<file path="src/rtl/ym_dac_sequencer_if.sv">
// Sample handshake between the audio mixer and the DAC sequencer.
interface ym_dac_sequencer_if;
  logic [15:0] SAMPLE_L;
  logic [15:0] SAMPLE_R;
  logic        SAMPLE_VALID;
  logic        SAMPLE_READY;

  modport master (output SAMPLE_L, output SAMPLE_R, output SAMPLE_VALID, input  SAMPLE_READY);
  modport slave  (input  SAMPLE_L, input  SAMPLE_R, input  SAMPLE_VALID, output SAMPLE_READY);
endinterface

</file>
<file path="src/rtl/ym_dac_sequencer.sv">
// Stereo sample sequencer for a YM3016-style floating-point DAC: double-buffers
// L/R pairs, converts them to mantissa/exponent words and shifts them out with BCLK/SH1/SH2.
module ym_dac_sequencer #(
  parameter int unsigned DIV = 6
) (
  input  logic                CLK,
  input  logic                RESET,
  ym_dac_sequencer_if.slave   s_if,
  output logic                BCLK,
  output logic                OPO,
  output logic                SH1,
  output logic                SH2,
  output logic                RUNNING,
  output logic                UNDERRUN
);

  localparam int unsigned DW = (DIV > 1) ? $clog2(DIV) : 1;

  typedef enum logic {S_IDLE, S_RUN} state_t;

  state_t        r_state;
  state_t        w_state_nxt;
  logic [DW-1:0] r_div;
  logic [4:0]    r_slot;
  logic          r_bclk;
  logic [31:0]   r_frame;
  logic          r_hold_full;
  logic [15:0]   r_hold_l;
  logic [15:0]   r_hold_r;
  logic          r_underrun;

  logic          w_half_end;
  logic          w_wrap;
  logic          w_load;
  logic          w_capture;

  // Channel word: [2:0]=0, [12:3]=mantissa LSB first, [15:13]=exponent LSB first.
  function automatic logic [15:0] conv(input logic [15:0] d);
    logic [5:0] r;
    logic [2:0] sh;
    logic       found;
    logic [3:0] base;
    logic [8:0] mb;
    logic [2:0] e;
    r     = d[15] ? ~d[14:9] : d[14:9];
    sh    = '0;
    found = 1'b0;
    for (int unsigned i = 0; i < 6; i++) begin
      if (!found) begin
        if (r[5-i]) found = 1'b1;
        else        sh    = sh + 3'd1;
      end
    end
    base = 4'd14 - {1'b0, sh};
    mb   = d[base -: 9];
    e    = 3'd7 - sh;
    return {e, ~d[15], mb, 3'b000};
  endfunction

  assign w_half_end = (r_div == DW'(DIV - 1));
  assign w_wrap     = (r_state == S_RUN) && w_half_end && r_bclk && (r_slot == 5'd31);
  assign w_capture  = s_if.SAMPLE_VALID && !r_hold_full;

  always_ff @(posedge CLK or posedge RESET) begin
    if (RESET) r_state <= S_IDLE;
    else       r_state <= w_state_nxt;
  end

  always_comb begin
    w_state_nxt = r_state;
    w_load      = 1'b0;
    case (r_state)
      S_IDLE: begin
        if (r_hold_full) begin
          w_state_nxt = S_RUN;
          w_load      = 1'b1;
        end
      end
      S_RUN:   w_load = w_wrap;
      default: w_state_nxt = S_IDLE;
    endcase
  end

  // Load and capture both look at the pre-edge hold_full, so a capture in the
  // load cycle survives the clear and an underrun load keeps the old frame.
  always_ff @(posedge CLK or posedge RESET) begin
    if (RESET) begin
      r_div       <= '0;
      r_slot      <= '0;
      r_bclk      <= 1'b0;
      r_frame     <= '0;
      r_hold_full <= 1'b0;
      r_hold_l    <= '0;
      r_hold_r    <= '0;
      r_underrun  <= 1'b0;
    end else begin
      if (w_capture) begin
        r_hold_l <= s_if.SAMPLE_L;
        r_hold_r <= s_if.SAMPLE_R;
      end
      r_hold_full <= w_capture | (r_hold_full & ~w_load);
      r_underrun  <= w_load & ~r_hold_full;
      if (w_load) begin
        if (r_hold_full) r_frame <= {conv(r_hold_r), conv(r_hold_l)};
        r_slot <= '0;
        r_div  <= '0;
        r_bclk <= 1'b0;
      end else if (r_state == S_RUN) begin
        if (w_half_end) begin
          r_div  <= '0;
          r_bclk <= ~r_bclk;
          if (r_bclk) r_slot <= r_slot + 5'd1;
        end else begin
          r_div <= r_div + 1'b1;
        end
      end
    end
  end

  assign RUNNING           = (r_state == S_RUN);
  assign BCLK              = r_bclk;
  assign OPO               = RUNNING & r_frame[r_slot];
  assign SH1               = RUNNING && (r_slot == 5'd15);
  assign SH2               = RUNNING && (r_slot == 5'd31);
  assign UNDERRUN          = r_underrun;
  assign s_if.SAMPLE_READY = ~r_hold_full;

endmodule

</file>
<file path="src/flat_wrapper.sv">
// flat-port wrapper written by rule: the top's interface ports become plain ports
module ym_dac_sequencer_flat 
#(
  parameter int unsigned DIV = 6
)
  (CLK, RESET, BCLK, OPO, SH1, SH2, RUNNING, UNDERRUN, s_if_SAMPLE_L, s_if_SAMPLE_R, s_if_SAMPLE_VALID, s_if_SAMPLE_READY);
  ym_dac_sequencer_if s_if_i ();
  input  logic CLK;
  input  logic RESET;
  output logic BCLK;
  output logic OPO;
  output logic SH1;
  output logic SH2;
  output logic RUNNING;
  output logic UNDERRUN;
  input wire logic [$bits(s_if_i.SAMPLE_L)-1:0] s_if_SAMPLE_L;
  input wire logic [$bits(s_if_i.SAMPLE_R)-1:0] s_if_SAMPLE_R;
  input wire logic [$bits(s_if_i.SAMPLE_VALID)-1:0] s_if_SAMPLE_VALID;
  output wire logic [$bits(s_if_i.SAMPLE_READY)-1:0] s_if_SAMPLE_READY;
  assign s_if_i.SAMPLE_L = s_if_SAMPLE_L;
  assign s_if_i.SAMPLE_R = s_if_SAMPLE_R;
  assign s_if_i.SAMPLE_VALID = s_if_SAMPLE_VALID;
  assign s_if_SAMPLE_READY = s_if_i.SAMPLE_READY;
  ym_dac_sequencer #(.DIV(DIV)) u_core (.CLK(CLK), .RESET(RESET), .s_if(s_if_i), .BCLK(BCLK), .OPO(OPO), .SH1(SH1), .SH2(SH2), .RUNNING(RUNNING), .UNDERRUN(UNDERRUN));
endmodule
</file>
<file path="config.mk">
export PLATFORM = asap7
export DESIGN_NAME = ym_dac_sequencer_flat
export DESIGN_NICKNAME = d
export VERILOG_FILES = /design/src/rtl/ym_dac_sequencer_if.sv /design/src/rtl/ym_dac_sequencer.sv /design/src/flat_wrapper.sv
export SDC_FILE = /design/constraint.sdc
export NUM_CORES = 1
export LEC_CHECK = 0
export BUFFER_PORTS_ARGS = -buffer_cell BUFx2_ASAP7_75t_R
export CORE_AREA = 2 2 15.3 15.5
export CORNER = BC
export DETAILED_ROUTE_END_ITERATION = 8
export DIE_AREA = 0 0 17.3 17.5
export GPL_TIMING_DRIVEN = 0
export HOLD_SLACK_MARGIN = 12.0
export SYNTH_ARGS = -nofsm -noshare
export SYNTH_HDL_FRONTEND = slang
export SYNTH_SLANG_ARGS = --single-unit
</file>
<file path="constraint.sdc">
# times in ps, capacitances in fF
create_clock -name CLK -period 230 [get_ports CLK]
set_input_delay 23 -clock CLK [delete_from_list [all_inputs] [get_ports CLK]]
set_output_delay 23 -clock CLK [all_outputs]
set_load 1 [all_outputs]
</file>
; ---- Word level (Yosys, flattened, before mapping)
; Cells that the tools add are included.
[classes]
addsub = 16
eq_ne = 3
reduce_logical = 13
n_lt_le_gt_ge = 1
shifts = 2
muxes = 101
bitwise_logic = 12
[op_table]
columns = cell, count
row1 = 2-to-1 mux 3 bit, 47
row2 = indexed part select 24 x 5 -> 9 bit, 2
row3 = 2-to-1 mux 1 bit, 46
row4 = adder 3 x 1 -> 3 bit (second input constant), 11
row5 = 2-to-1 mux 5 bit, 4
row6 = 2-to-1 mux 6 bit, 2
row7 = NOT 6 bit, 2
row8 = subtractor 4 x 3 -> 4 bit (first input constant), 2
row9 = logical AND 1 bit, 6
row10 = less-than comparator 5 x 6 -> 1 bit (second input constant), 1
row11 = NOT 1 bit, 6
row12 = nonzero test 2 bit, 3
row13 = subtractor 3 bit (first input constant), 2
row14 = adder 5 x 1 -> 5 bit (second input constant), 1
row15 = binary-select mux 1 bit (select 5 bit), 1
row16 = == test 5 x 4 -> 1 bit (second input constant), 1
row17 = == test 5 bit (second input constant), 1
row18 = AND reduction 2 bit, 2
row19 = bitwise AND 1 bit, 3
row20 = == test 3 bit (second input constant), 1
row21 = AND reduction 3 bit, 1
row22 = case mux 1 bit (2 select lines), 1
row23 = logical NOT 1 bit, 1
row24 = OR 1 bit, 1
[totals]
regBits = 70
inputBits = 35

; ---- Depth between registers and ports, before layout
; Gate-level depths: netlist (run 1).
[logic_depth]
ltp_word = 33
mapped_depth = 10
ltp_nobuf = 7

; ---- Worst setup path before layout (run 1)
; No wires, ideal clock.
[synth_timing]
kind = register to register
start = reg u_core.r_hold_l[12]
end = reg u_core.r_frame[3]
path_stages_with_launch = 9
path_slack_ps = -12.1
t_required_ps = 214.4
arrival_ps = 226.5
path_cell_list = DFFASRHQNx1 AND4x2 AOI21x1 OR3x2 BUFx6f AND3x1 AO221x1 OA211x2 OAI22x1
[synth_between]
elab_chain_len = 23
elab_cells_between_ends = 33
[synth_rtl]
columns = item, line_no
row1 = "start, declared", ym_dac_sequencer.sv:28  ; logic [15:0] r_hold_l;
row2 = "start signal, assigned", ym_dac_sequencer.sv:98  ; r_hold_l <= s_if.SAMPLE_L;
row3 = NOT 6 bit, ym_dac_sequencer.sv:45  ; r = d[15] ? ~d[14:9] : d[14:9];
row4 = 2-to-1 mux 6 bit, ym_dac_sequencer.sv:45
row5 = 2-to-1 mux 3 bit, ym_dac_sequencer.sv:50  ; if (r[5-i]) found = 1'b1;
row6 = 2-to-1 mux 3 bit, ym_dac_sequencer.sv:49  ; if (!found) begin
row7 = 2-to-1 mux 3 bit, ym_dac_sequencer.sv:104  ; if (r_hold_full) r_frame <= {conv(r_hold_r), conv(r_hold_l)};
row8 = 2-to-1 mux 3 bit, ym_dac_sequencer.sv:103  ; if (w_load) begin
row9 = adder 3 x 1 -> 3 bit, ym_dac_sequencer.sv:51  ; else sh = sh + 3'd1;
row10 = 2-to-1 mux 3 bit, ym_dac_sequencer.sv:50
row11 = [... 7 more ...], -
row12 = 2-to-1 mux 3 bit, ym_dac_sequencer.sv:103
row13 = adder 3 x 1 -> 3 bit, ym_dac_sequencer.sv:51
row14 = 2-to-1 mux 3 bit, ym_dac_sequencer.sv:50
row15 = 2-to-1 mux 3 bit, ym_dac_sequencer.sv:49
row16 = 2-to-1 mux 3 bit, ym_dac_sequencer.sv:104
row17 = 2-to-1 mux 3 bit, ym_dac_sequencer.sv:103
row18 = subtractor 4 x 3 -> 4 bit, ym_dac_sequencer.sv:54  ; base = 4'd14 - {1'b0, sh};
row19 = indexed part select 24 x 5 -> 9 bit *, ym_dac_sequencer.sv:55  ; mb = d[base -: 9];
row20 = "end signal, assigned", ym_dac_sequencer.sv:104
row21 = "end, declared", ym_dac_sequencer.sv:26  ; logic [31:0] r_frame;
; Mark *: on every way between the ends. The rest lies on a longest branch, timed or not. The select of a mux whose other input is x is not followed.
; A chain may end at the register's enable or synchronous reset.

; ---- Final worst setup path (run 1)
[layout_timing]
start = reg u_core.r_slot[1]
end = out OPO
[layout_between]
elab_chain_len = 3
[layout_rtl]
columns = item, line_no
row1 = "start, declared", ym_dac_sequencer.sv:24  ; logic [4:0] r_slot;
row2 = "start signal, assigned", ym_dac_sequencer.sv:112  ; if (r_bclk) r_slot <= r_slot + 5'd1;
row3 = binary-select mux 1 bit (select 5 bit), ym_dac_sequencer.sv:122  ; assign OPO = RUNNING & r_frame[r_slot];
row4 = 2-to-1 mux 1 bit (implied by the code), ym_dac_sequencer.sv:122
row5 = bitwise AND 1 bit, ym_dac_sequencer.sv:122
row6 = "end, declared", flat_wrapper.sv:11  ; output logic OPO;
; No other way between the ends. The select of a mux whose other input is x is not followed.

==> impl_metrics.csv, run 1 <==
group,metric,value,unit
worst_setup_path,end_kind,"primary output",
synthesis,syn_avg_cell_area,0.136,µm²
grt,grt_pass1_wl,2560,µm
die,pin_count,42,
die,die_w,17.3,µm
clock_tree,htree_num_levels,3,
cells_and_area,area_growth,32.2,%
drt,routed_via_density,6.65,
sta,timing.final.ws_setup,-32.3,ps
sta,max_freq,3.81,GHz
sta,finClkSkew,3.38,ps
worst_setup_path,r2r_slack,-13,ps
die,num_rows,49,
drt,firstDrtPassIters,4,
clock_tree,clk_latency,47,ps
grt,grt_pass1_vias,5257,
grt,grt_overflow,0,
synthesis,ys_seq_elements,70,
synthesis,ys_warn_count,1,
worst_setup_path,cp_slowest_cell,"DFFASRHQNx1",
worst_setup_path,critPathLaunchType,"flop",
worst_setup_path,worstSetupPathType,"flop to primary output",
placement,dp_hpwl,1130,µm
cells_and_area,final_common_cell,"BUFx2",
clock_tree,cts_tree,"built",
worst_setup_path,crit_path_max_fanout,7,
drt,dr_total_vias,5726,
clock_tree,clkTransAtPathRegs,17,ps
cells_and_area,diodes,0,
min_path,holdPathStages,4,
grt,grt_usage,6.34,%
drt,wl_m2,655,µm
synthesis,synthesis.area,69.7,µm²
placement,gp_congestion,0.580,
min_path,min_from,"s_if_SAMPLE_VALID",
flow_run,drv_cap,0,
worst_setup_path,required,207,ps
sta,rsz0062_at_grt,"true",
cells_and_area,stdcell_count,861,
sta,finalCritPeriodShare,114,%
clock_tree,cts_made_buffers,9,
drt,drt_iter0_drc,97,
drt,drc,0,
die,start_util,39.8,%
worst_setup_path,ff2ff_path_depth,9,
synthesis,yosysSeqAreaShare,38.1,%
drt,route.m3.wl,779,µm
sta,fin_crit,262,ps
die,core-area,175,µm²
pwr,ir_drop,8.44,mV
cells_and_area,final_cell_mix,"148 x BUFx2, 70 x DFFASRHQNx1, 70 x TIEHIx1",
synthesis,synth.distinct_cells,41,
placement,dpl_worst_slack,-25.6,ps
sta,final-setup-viol-count,18,
grt,grt_max_degree,42,
pwr,p_leak,53.6,nW
die,die_height,17.5,µm
cells_and_area,drive_above_1_share,47.6,%
sta,setup-tns-final,-160,ps
worst_setup_path,crit_arrival,239,ps
min_path,min_to,"u_core.r_hold_r[11]$_DFFE_PP0P_",
drt,routed_wl,1580,µm
drt,ant_nets,0,
placement,io_buffer_count,41,
sta,tightestPinTransition,102,ps
clock_tree,clock-sinks,70,
worst_setup_path,r2r-end,"u_core.r_frame[26]$_DFFE_PP0P_",
drt,wl_m4,107,µm
sta,final-hold-violation-count,0,
status,outcome,"finished, violations left",
sta,drv_slew,0,
die,dieArea,303,µm²
worst_setup_path,crit_path_frequent_cell,"AND3x1",
sta,holdWs,19.2,ps
cells_and_area,fin_nets,793,
min_path,min_path_type,"input port to flop",
pwr,power.density,40600,nW/µm²
worst_setup_path,path_cells,"BUFx6f > BUFx12f > NAND2x1 > OA211x2 > OR3x1 > AND3x1 > OR4x1 > AND3x1 > BUFx3",
drt,detail_route.wl_per_cell,1.84,µm
sta,maxSlewHeadroom,68.2,%
clock_tree,cts_buffer_depth,2,
status,violations,"setup timing",
placement,dp_cells,723,
clock_tree,cts-root-buf,"BUFx4",
worst_setup_path,r2r-start,"u_core.r_hold_r[15]$_DFFE_PP0P_",
synthesis,synthCells,514,
worst_setup_path,critical-path-max-stage-delay,43,ps
==> worst max-delay path by stage <==
| stage | from | endpoint | cells past startpoint |
|---|---|---|---|
| final | u_core.r_slot[1]$_DFFE_PP0P_ | OPO | 9 |
| after floorplan | u_core.r_hold_l[12]$_DFFE_PP0P_ | u_core.r_frame[3]$_DFFE_PP0P_ | 8 |
| after global routing | u_core.r_slot[1]$_DFFE_PP0P_ | OPO | 9 |
| after CTS | u_core.r_slot[1]$_DFFE_PP0P_ | OPO | 9 |
| after global placement | u_core.r_hold_l[12]$_DFFE_PP0P_ | u_core.r_frame[3]$_DFFE_PP0P_ | 8 |
| after detailed placement | u_core.r_hold_l[12]$_DFFE_PP0P_ | u_core.r_frame[3]$_DFFE_PP0P_ | 8 |
==> area by class of cell <==
| cell class | instances | area (µm²) |
|---|---|---|
| inverters | 42 | 1.87 |
| clock inverters | 1 | 0.0729 |
| fillers | 888 | 82.9 |
| well taps | 98 | 2.86 |
| tie cells | 70 | 3.06 |
| flip-flops and latches | 70 | 26.5 |
| plain buffers | 44 | 4.88 |
| repair buffers | 164 | 13.1 |
| multi-input cells | 357 | 37.7 |
| clock buffers | 15 | 2.04 |
==> power by group <==
| part | total, mW | switching, mW | internal, mW | leakage (nW) |
|---|---|---|---|---|
| sequential | 0.840 | 0.158 | 0.682 | 8.35 |
| clock | 0.393 | 0.166 | 0.227 | 1.77 |
| combinational | 2.51 | 1.16 | 1.35 | 43.4 |
| total | 3.74 | 1.48 | 2.26 | 53.6 |
==> kinds of logic (layout without fill, tap and decap cells) <==
family | after synthesis | after routing | synth area share (%)
buf+inv | 86 | 266 | 8.20
simple gates | 165 | 165 | 22.1
other cells | 1 | 70 | 0.0628
compound gates | 189 | 189 | 30.9
flops | 70 | 70 | 38.1
xor+xnor | 3 | 3 | 0.690
==> critical path, delay by kind of cell (launching register included) <==
| kind | cells | cell delay, ps |
|---|---|---|
| flip-flops | 1 | 43 |
| buffers and inverters | 3 | 43 |
| AO/OA/AOI/OAI | 1 | 27 |
| AND/OR/NAND/NOR | 5 | 75 |
==> state kept, by name, indices dropped and copies added (netlist names) <==
| signal | flops |
|---|---|
| u_core.r_frame | 26 |
| u_core.r_hold_l | 16 |
| u_core.r_hold_r | 16 |
| u_core.r_slot | 5 |
| u_core.r_div | 3 |
| u_core.BCLK | 1 |
| u_core.RUNNING | 1 |
| u_core.UNDERRUN | 1 |
| u_core.r_hold_full | 1 |
==> Yosys cell counts <==
| library cell | number | area share, % |
|---|---|---|
| DFFASRHQNx1 | 70 | 38 |
| OA21x2 | 53 | 7.8 |
| NAND2x1 | 47 | 5.9 |
| INVx1 | 42 | 2.6 |
| AO21x1 | 38 | 4.8 |
| AND3x1 | 33 | 4.1 |
| OA211x2 | 33 | 5.5 |
| BUFx2 | 26 | 2.7 |
| OAI21x1 | 17 | 2.8 |
| OR2x2 | 15 | 1.9 |
| AND2x2 | 14 | 1.8 |
| OR3x1 | 14 | 1.8 |
| AO221x1 | 13 | 2.7 |
| AOI21x1 | 11 | 1.8 |
| NOR2x1 | 11 | 1.4 |
| BUFx3 | 10 | 1.3 |
| AND4x1 | 9 | 1.3 |
| OAI22x1 | 9 | 1.9 |
| OR4x1 | 8 | 1.2 |
| BUFx6f | 6 | 1.3 |
| AOI22x1 | 5 | 1.0 |
| OA222x2 | 3 | 0.75 |
| OR3x2 | 3 | 0.44 |
| XNOR2x2 | 3 | 0.69 |
| AND4x2 | 2 | 0.33 |
| AOI211x1 | 2 | 0.50 |
| BUFx4f | 2 | 0.33 |
| NOR3x1 | 2 | 0.46 |
| AND5x1 | 1 | 0.17 |
| AO21x2 | 1 | 0.15 |
| AO221x2 | 1 | 0.23 |
| AO31x2 | 1 | 0.33 |
| NAND2x2 | 1 | 0.21 |
| NAND3x1 | 1 | 0.23 |
| NAND3x2 | 1 | 0.42 |
| OA22x2 | 1 | 0.21 |
| OA31x2 | 1 | 0.31 |
| OR3x4 | 1 | 0.19 |
| OR4x2 | 1 | 0.17 |
| OR5x1 | 1 | 0.17 |
| TIEHIx1 | 1 | 0.063 |
==> stage by stage <==
step	total power, mW	instance area [µm²]	utilization, %
global route	3.87	92.1	52.6
global placement	2.96	78.8	45.0
detailed placement	2.98	79.1	45.2
CTS	3.70	91.7	52.4
floorplan	2.75	72.9	-
finish	3.74	92.1	52.6
==> layer usage <==
| layer | track usage, % | vias to the layer above | share of wire, % |
|---|---|---|---|
| M5 | 1.87 | 0 | 2.3 |
| M1 | - | 2254 | - |
| M7 | 0 | - | 0 |
| M6 | 0 | 0 | 0 |
| M3 | 12.5 | 266 | 49 |
| M4 | 1.52 | 24 | 6.8 |
| M2 | 14.9 | 3182 | 41 |
==> what timing repair did <==
item	in CTS	in global routing
setup buffers	26	2
gates resized for setup	29	5
endpoints found under the setup margin	27	25
gates cloned	3	2
endpoints found under the hold margin	61	0
hold buffers	89	0
pin swaps	26	10
(Power assumes the default switching activity.)
==> inputs of run 2 (changes only) <==
--- a/config.mk
+++ b/config.mk
@@ -6,10 +6,10 @@
 export NUM_CORES = 1
 export LEC_CHECK = 0
 export BUFFER_PORTS_ARGS = -buffer_cell BUFx2_ASAP7_75t_R
-export CORE_AREA = 2 2 15.3 15.5
+export CORE_AREA = 0.5 0.5 14.6 13.4
 export CORNER = BC
 export DETAILED_ROUTE_END_ITERATION = 8
-export DIE_AREA = 0 0 17.3 17.5
+export DIE_AREA = 0 0 15.1 13.9
 export GPL_TIMING_DRIVEN = 0
 export HOLD_SLACK_MARGIN = 12.0
 export SYNTH_ARGS = -nofsm -noshare
==> run 2 against run 1 <==
Compared with the run above:
- via count up 4.4%
- clock skew down 0.085 ps
- critical endpoint unchanged
- cell count rose by 1.6%
- non-clock buffer count is 19 higher
- the run still ends with setup timing unresolved
- largest power group unchanged
- largest cell class unchanged
- clock power fell by 10%
- sequential power is essentially flat
==> impl_metrics.csv, run 2 (same netlist as run 1, synthesis figures left out) <==
group,metric,value,unit
grt,grt_usage,9.22,%
clock_tree,clock-sinks,70,
cells_and_area,reg_top3,"u_core.r_frame x26, u_core.r_hold_l x16, u_core.r_hold_r x16",
pwr,power.density,40400,nW/µm²
drt,topRoutingLayerUsed,"M5",
clock_tree,clkTransAtPathRegs,17,ps
placement,gp_congestion,0.559,
die,start_util,39.1,%
worst_setup_path,end_kind,"primary output",
placement,dp_cells,719,
placement,dp_hpwl,1100,µm
clock_tree,cts_tree,"built",
die,pin_count,42,
sta,rsz0062_at_grt,"true",
sta,final-hold-violation-count,0,
cells_and_area,stdcell_count,875,
pwr,ir_drop,8.84,mV
pwr,p_clk_share,9.3,%
worst_setup_path,worstSetupPathType,"flop to primary output",
clock_tree,cts_made_buffers,9,
grt,grt_overflow,0,
drt,routed_via_density,6.83,
drt,dr_total_vias,5977,
drt,firstDrtPassIters,4,
sta,fin_crit,262,ps
die,dieArea,210,µm²
drt,drc,0,
worst_setup_path,crit_arrival,239,ps
die,num_rows,47,
cells_and_area,fin_nets,812,
worst_setup_path,crit_path_max_fanout,6,
drt,wl_m4,118,µm
grt,grt_pass1_vias,5307,
cells_and_area,drive_above_1_share,49.2,%
worst_setup_path,required,207,ps
pwr,combPwrFrac,68.6,%
drt,detail_route.wl_per_cell,1.79,µm
sta,tightestPinTransition,122,ps
sta,maxSlewHeadroom,61.9,%
min_path,min_path_type,"input port to flop",
cells_and_area,area_growth,34.7,%
cells_and_area,nFillCells,928,
sta,timing.final.ws_setup,-32.5,ps
pwr,netSwitchingFraction,39.8,%
pwr,switchingPower,1.51,mW
placement,dpl-instance-area,79.0,µm²
pwr,p_leak,56.0,nW
die,core-area,178,µm²
clock_tree,clk_latency,48,ps
placement,io_buffer_count,41,
worst_setup_path,critPathLaunchType,"flop",
drt,routed_wl,1570,µm
pwr,finalPower,3.79,mW
drt,drt_iter0_drc,164,
cells_and_area,final_cell_mix,"148 x BUFx2, 70 x DFFASRHQNx1, 70 x TIEHIx1",
flow_run,drv_cap,0,
sta,finClkSkew,3.29,ps
sta,setup-tns-final,-153,ps
cells_and_area,finalInstanceArea,93.9,µm²
sta,max_freq,3.81,GHz
sta,final-setup-viol-count,17,
clock_tree,cts_buffer_depth,2,
status,violations,"setup timing",
cells_and_area,fin_util,52.7,%
clock_tree,cts-root-buf,"BUFx4",
drt,ant_nets,0,
cells_and_area,largest-register,"u_core.r_frame",
cells_and_area,final_common_cell,"BUFx2",
placement,dpl_worst_slack,-25.6,ps
cells_and_area,diodes,0,
pwr,internal_power,2.28,mW
clock_tree,htree_num_levels,3,
grt,grt_max_degree,40,
cells_and_area,largest_reg_flops,26,
grt,grt_pass1_wl,2530,µm
pwr,power_frac_seq,22.1,%
die,die_w,15.1,µm
sta,finalCritPeriodShare,114,%
status,outcome,"finished, violations left",
drt,wl_m2,650,µm
sta,holdWs,17.5,ps
die,die_height,13.9,µm
sta,drv_slew,0,
drt,route.m3.wl,777,µm
-- run 2: critical path, stage by stage (launching register included) --
cell	delay (ps)
DFFASRHQNx1	43
BUFx6f	17
BUFx6f	15
NAND2x1	6
OA211x2	25
OR3x1	21
AND3x1	13
OR4x1	23
AND3x1	14
BUFx3	13
-- run 2: repair_timing --
item,in CTS,in global routing
setup buffers,27,19
endpoints found under the hold margin,63,1
pin swaps,20,24
cloned,4,3
endpoints found under the setup margin,27,23
resized for setup,24,19
hold buffers,88,1
-- run 2: path summary, 6_finish.rpt --
check	slack, ps	cells after the start	end	from
max	-32	9	OPO	u_core.r_slot[1]$_DFFE_PP0P_
min	17	4	u_core.r_hold_r[11]$_DFFE_PP0P_	s_if_SAMPLE_VALID
max reg2reg	-13	10	u_core.r_frame[5]$_DFFE_PP0P_	u_core.r_hold_l[12]$_DFFE_PP0P_
min reg2reg	39	1	u_core.r_frame[3]$_DFFE_PP0P_	u_core.r_frame[3]$_DFFE_PP0P_
max in group asynchronous	143	5	u_core.r_slot[1]$_DFFE_PP0P_	RESET
min in group asynchronous	18	4	u_core.r_hold_r[0]$_DFFE_PP0P_	RESET
-- run 2: cell type report --
class                           count  area [µm²]  share of cell area, %
Multi-Input combinational cell    357        38.0                   40.5
Clock buffer                       13        1.68                   1.79
Clock inverter                      2       0.160                  0.171
Inverter                           42        1.88                   2.00
Tie cell                           70        3.06                   3.26
Timing Repair Buffer              184        15.1                   16.0
Tap cell                           94        2.74                   2.92
Sequential cell                    70        26.5                   28.3
Buffer                             43        4.74                   5.05
-- run 2: power by group through the flow --
stage / sequential, mW / clock [mW] / combinational, mW
finish: 0.840 / 0.352 / 2.60
global route: 0.851 / 0.371 / 2.71
CTS: 0.839 / 0.354 / 2.47
detailed placement: 0.853 / 0 / 2.12
global placement: 0.855 / 0 / 2.11
floorplan: 0.827 / 0 / 1.92
-- run 2: routing by layer --
layer	track usage, %	vias to the layer above
M7	0	-
M6	0	0
M5	2.23	0
M4	1.68	23
M3	17.7	321
M2	23.4	3342
M1	-	2291
==> inputs of run 3 (changes only) <==
--- a/config.mk
+++ b/config.mk
@@ -6,12 +6,14 @@
 export NUM_CORES = 1
 export LEC_CHECK = 0
 export BUFFER_PORTS_ARGS = -buffer_cell BUFx2_ASAP7_75t_R
-export CORE_AREA = 0.5 0.5 14.6 13.4
+export CORE_AREA = 0.5 0.5 12.5 15.6
 export CORNER = BC
 export DETAILED_ROUTE_END_ITERATION = 8
-export DIE_AREA = 0 0 15.1 13.9
+export DIE_AREA = 0 0 13 16.1
+export GPL_ROUTABILITY_DRIVEN = 0
 export GPL_TIMING_DRIVEN = 0
 export HOLD_SLACK_MARGIN = 12.0
+export SKIP_CTS_REPAIR_TIMING = 1
 export SYNTH_ARGS = -nofsm -noshare
 export SYNTH_HDL_FRONTEND = slang
 export SYNTH_SLANG_ARGS = --single-unit
==> run 3 against run 2 <==
Compared with the run above:
- the run still ends with setup timing unresolved
- fmax fell by 1.7%
- total power fell by 3.2%
- flip-flop and latch count did not move
- combinational power fell by 6%
- sequential share of layout area rose by 0.78 points
- sequential power barely moved
- largest cell class unchanged
- largest power group unchanged
==> impl_metrics.csv, run 3 (same netlist as run 1, synthesis figures left out) <==
group,metric,value,unit
cells_and_area,final_cell_mix,"151 x BUFx2, 70 x DFFASRHQNx1, 70 x TIEHIx1",
clock_tree,htree_num_levels,3,
die,core-area,177,µm²
drt,firstDrtPassIters,4,
pwr,p_leak,51.4,nW
sta,drv_slew,0,
status,outcome,"finished, violations left",
die,dieArea,209,µm²
drt,detail_route.wl_per_cell,1.67,µm
worst_setup_path,end_kind,"primary output",
cells_and_area,finalInstanceArea,91.4,µm²
cells_and_area,final_common_cell,"BUFx2",
worst_setup_path,required,207,ps
sta,rsz0062_at_grt,"true",
sta,maxSlewHeadroom,69.3,%
clock_tree,cts_buffer_depth,2,
sta,timing.final.ws_setup,-37.1,ps
drt,ant_nets,0,
status,violations,"setup timing",
min_path,min_path_type,"input port to flop",
drt,routed_via_density,6.50,
cells_and_area,area_growth,31.1,%
sta,max_freq,3.74,GHz
die,num_rows,55,
clock_tree,cts-root-buf,"BUFx4",
die,die_w,13,µm
die,start_util,39.3,%
worst_setup_path,crit_path_max_fanout,9,
grt,grt_max_degree,43,
sta,final-setup-viol-count,26,
die,die_height,16.1,µm
drt,routed_wl,1460,µm
drt,dr_total_vias,5654,
sta,final-hold-violation-count,0,
cells_and_area,fin_nets,790,
worst_setup_path,crit_arrival,244,ps
flow_run,drv_cap,0,
die,pin_count,42,
sta,tightestPinTransition,98.3,ps
drt,drc,0,
cells_and_area,reg_top3,"u_core.r_frame x26, u_core.r_hold_l x16, u_core.r_hold_r x16",
sta,finalCritPeriodShare,116,%
grt,grt_pass1_wl,2260,µm
clock_tree,clock-sinks,70,
pwr,power.density,40200,nW/µm²
clock_tree,cts_tree,"built",
placement,dp_hpwl,1080,µm
grt,grt_pass1_vias,4816,
clock_tree,clk_latency,47,ps
cells_and_area,largest_reg_flops,26,
worst_setup_path,worstSetupPathType,"flop to primary output",
sta,fin_crit,267,ps
grt,grt_overflow,0,
pwr,finalPower,3.67,mW
clock_tree,cts_made_buffers,9,
placement,dpl-instance-area,79.5,µm²
cells_and_area,fin_util,51.6,%
grt,grt_usage,8.31,%
worst_setup_path,critPathLaunchType,"flop",
cells_and_area,drive_above_1_share,47.4,%
cells_and_area,diodes,0,
clock_tree,clkTransAtPathRegs,17,ps
drt,drt_iter0_drc,138,
placement,io_buffer_count,41,
sta,finClkSkew,3.39,ps
pwr,ir_drop,8.01,mV
cells_and_area,largest-register,"u_core.r_frame",
-- run 3: worst paths after layout --
check | endpoint | slack [ps] | from | cells after the start
worst max-delay path | OPO | -37 | u_core.r_slot[1]$_DFFE_PP0P_ | 9
worst min-delay path | u_core.r_hold_r[13]$_DFFE_PP0P_ | 17 | s_if_SAMPLE_VALID | 4
worst max register to register | u_core.r_frame[3]$_DFFE_PP0P_ | -22 | u_core.RUNNING$_DFF_PP0_ | 9
worst min register to register | u_core.r_frame[22]$_DFFE_PP0P_ | 39 | u_core.r_frame[22]$_DFFE_PP0P_ | 1
max in group asynchronous | u_core.r_hold_l[3]$_DFFE_PP0P_ | 140 | RESET | 5
min in group asynchronous | u_core.r_slot[0]$_DFFE_PP0P_ | 18 | RESET | 4
-- run 3: worst max-delay path: stages, from the launching register on --
cell and delay [ps]:
DFFASRHQNx1 43, BUFx6f 17, BUFx3 15, NAND2x1 6
OA211x2 26, OR3x1 21, AND3x1 13, OR4x1 27
AND3x1 14, BUFx2 14
-- run 3: layout make-up --
class / instances / area (µm²)
plain buffers: 44 / 4.64
clock buffers: 15 / 1.98
repair buffers: 161 / 12.5
flip-flops and latches: 70 / 26.5
well taps: 110 / 3.21
fillers: 941 / 85.9
clock inverters: 1 / 0.0875
multi-input cells: 357 / 37.5
inverters: 42 / 1.87
tie cells: 70 / 3.06
-- run 3: where the power goes --
group          internal, mW  switching, mW  total (mW)
Sequential            0.682          0.159       0.841
Combinational          1.32           1.13        2.45
Clock                 0.218          0.163       0.381
-- run 3: per-layer routing --
layer	wire length [µm]	track usage [%]	up-vias
M5	26	2.60	0
M4	84	1.23	25
M3	790	17.4	241
M2	554	19.2	3139
M6	0	0	0
M7	0	0	-
M1	-	-	2249
-- run 3: through the flow --
step / hold slack (ps) / setup TNS, ps / worst slack, ps / cells
finish: 17.3 / -334 / -37.1 / 870
global route: 15.6 / -492 / -44.4 / 870
CTS: -13.8 / -484 / -58.4 / 751
detailed placement: 39.2 / -345 / -26.4 / 735
global placement: 38.8 / -314 / -24.4 / 734
floorplan: 27.9 / -60.4 / -10.5 / 583
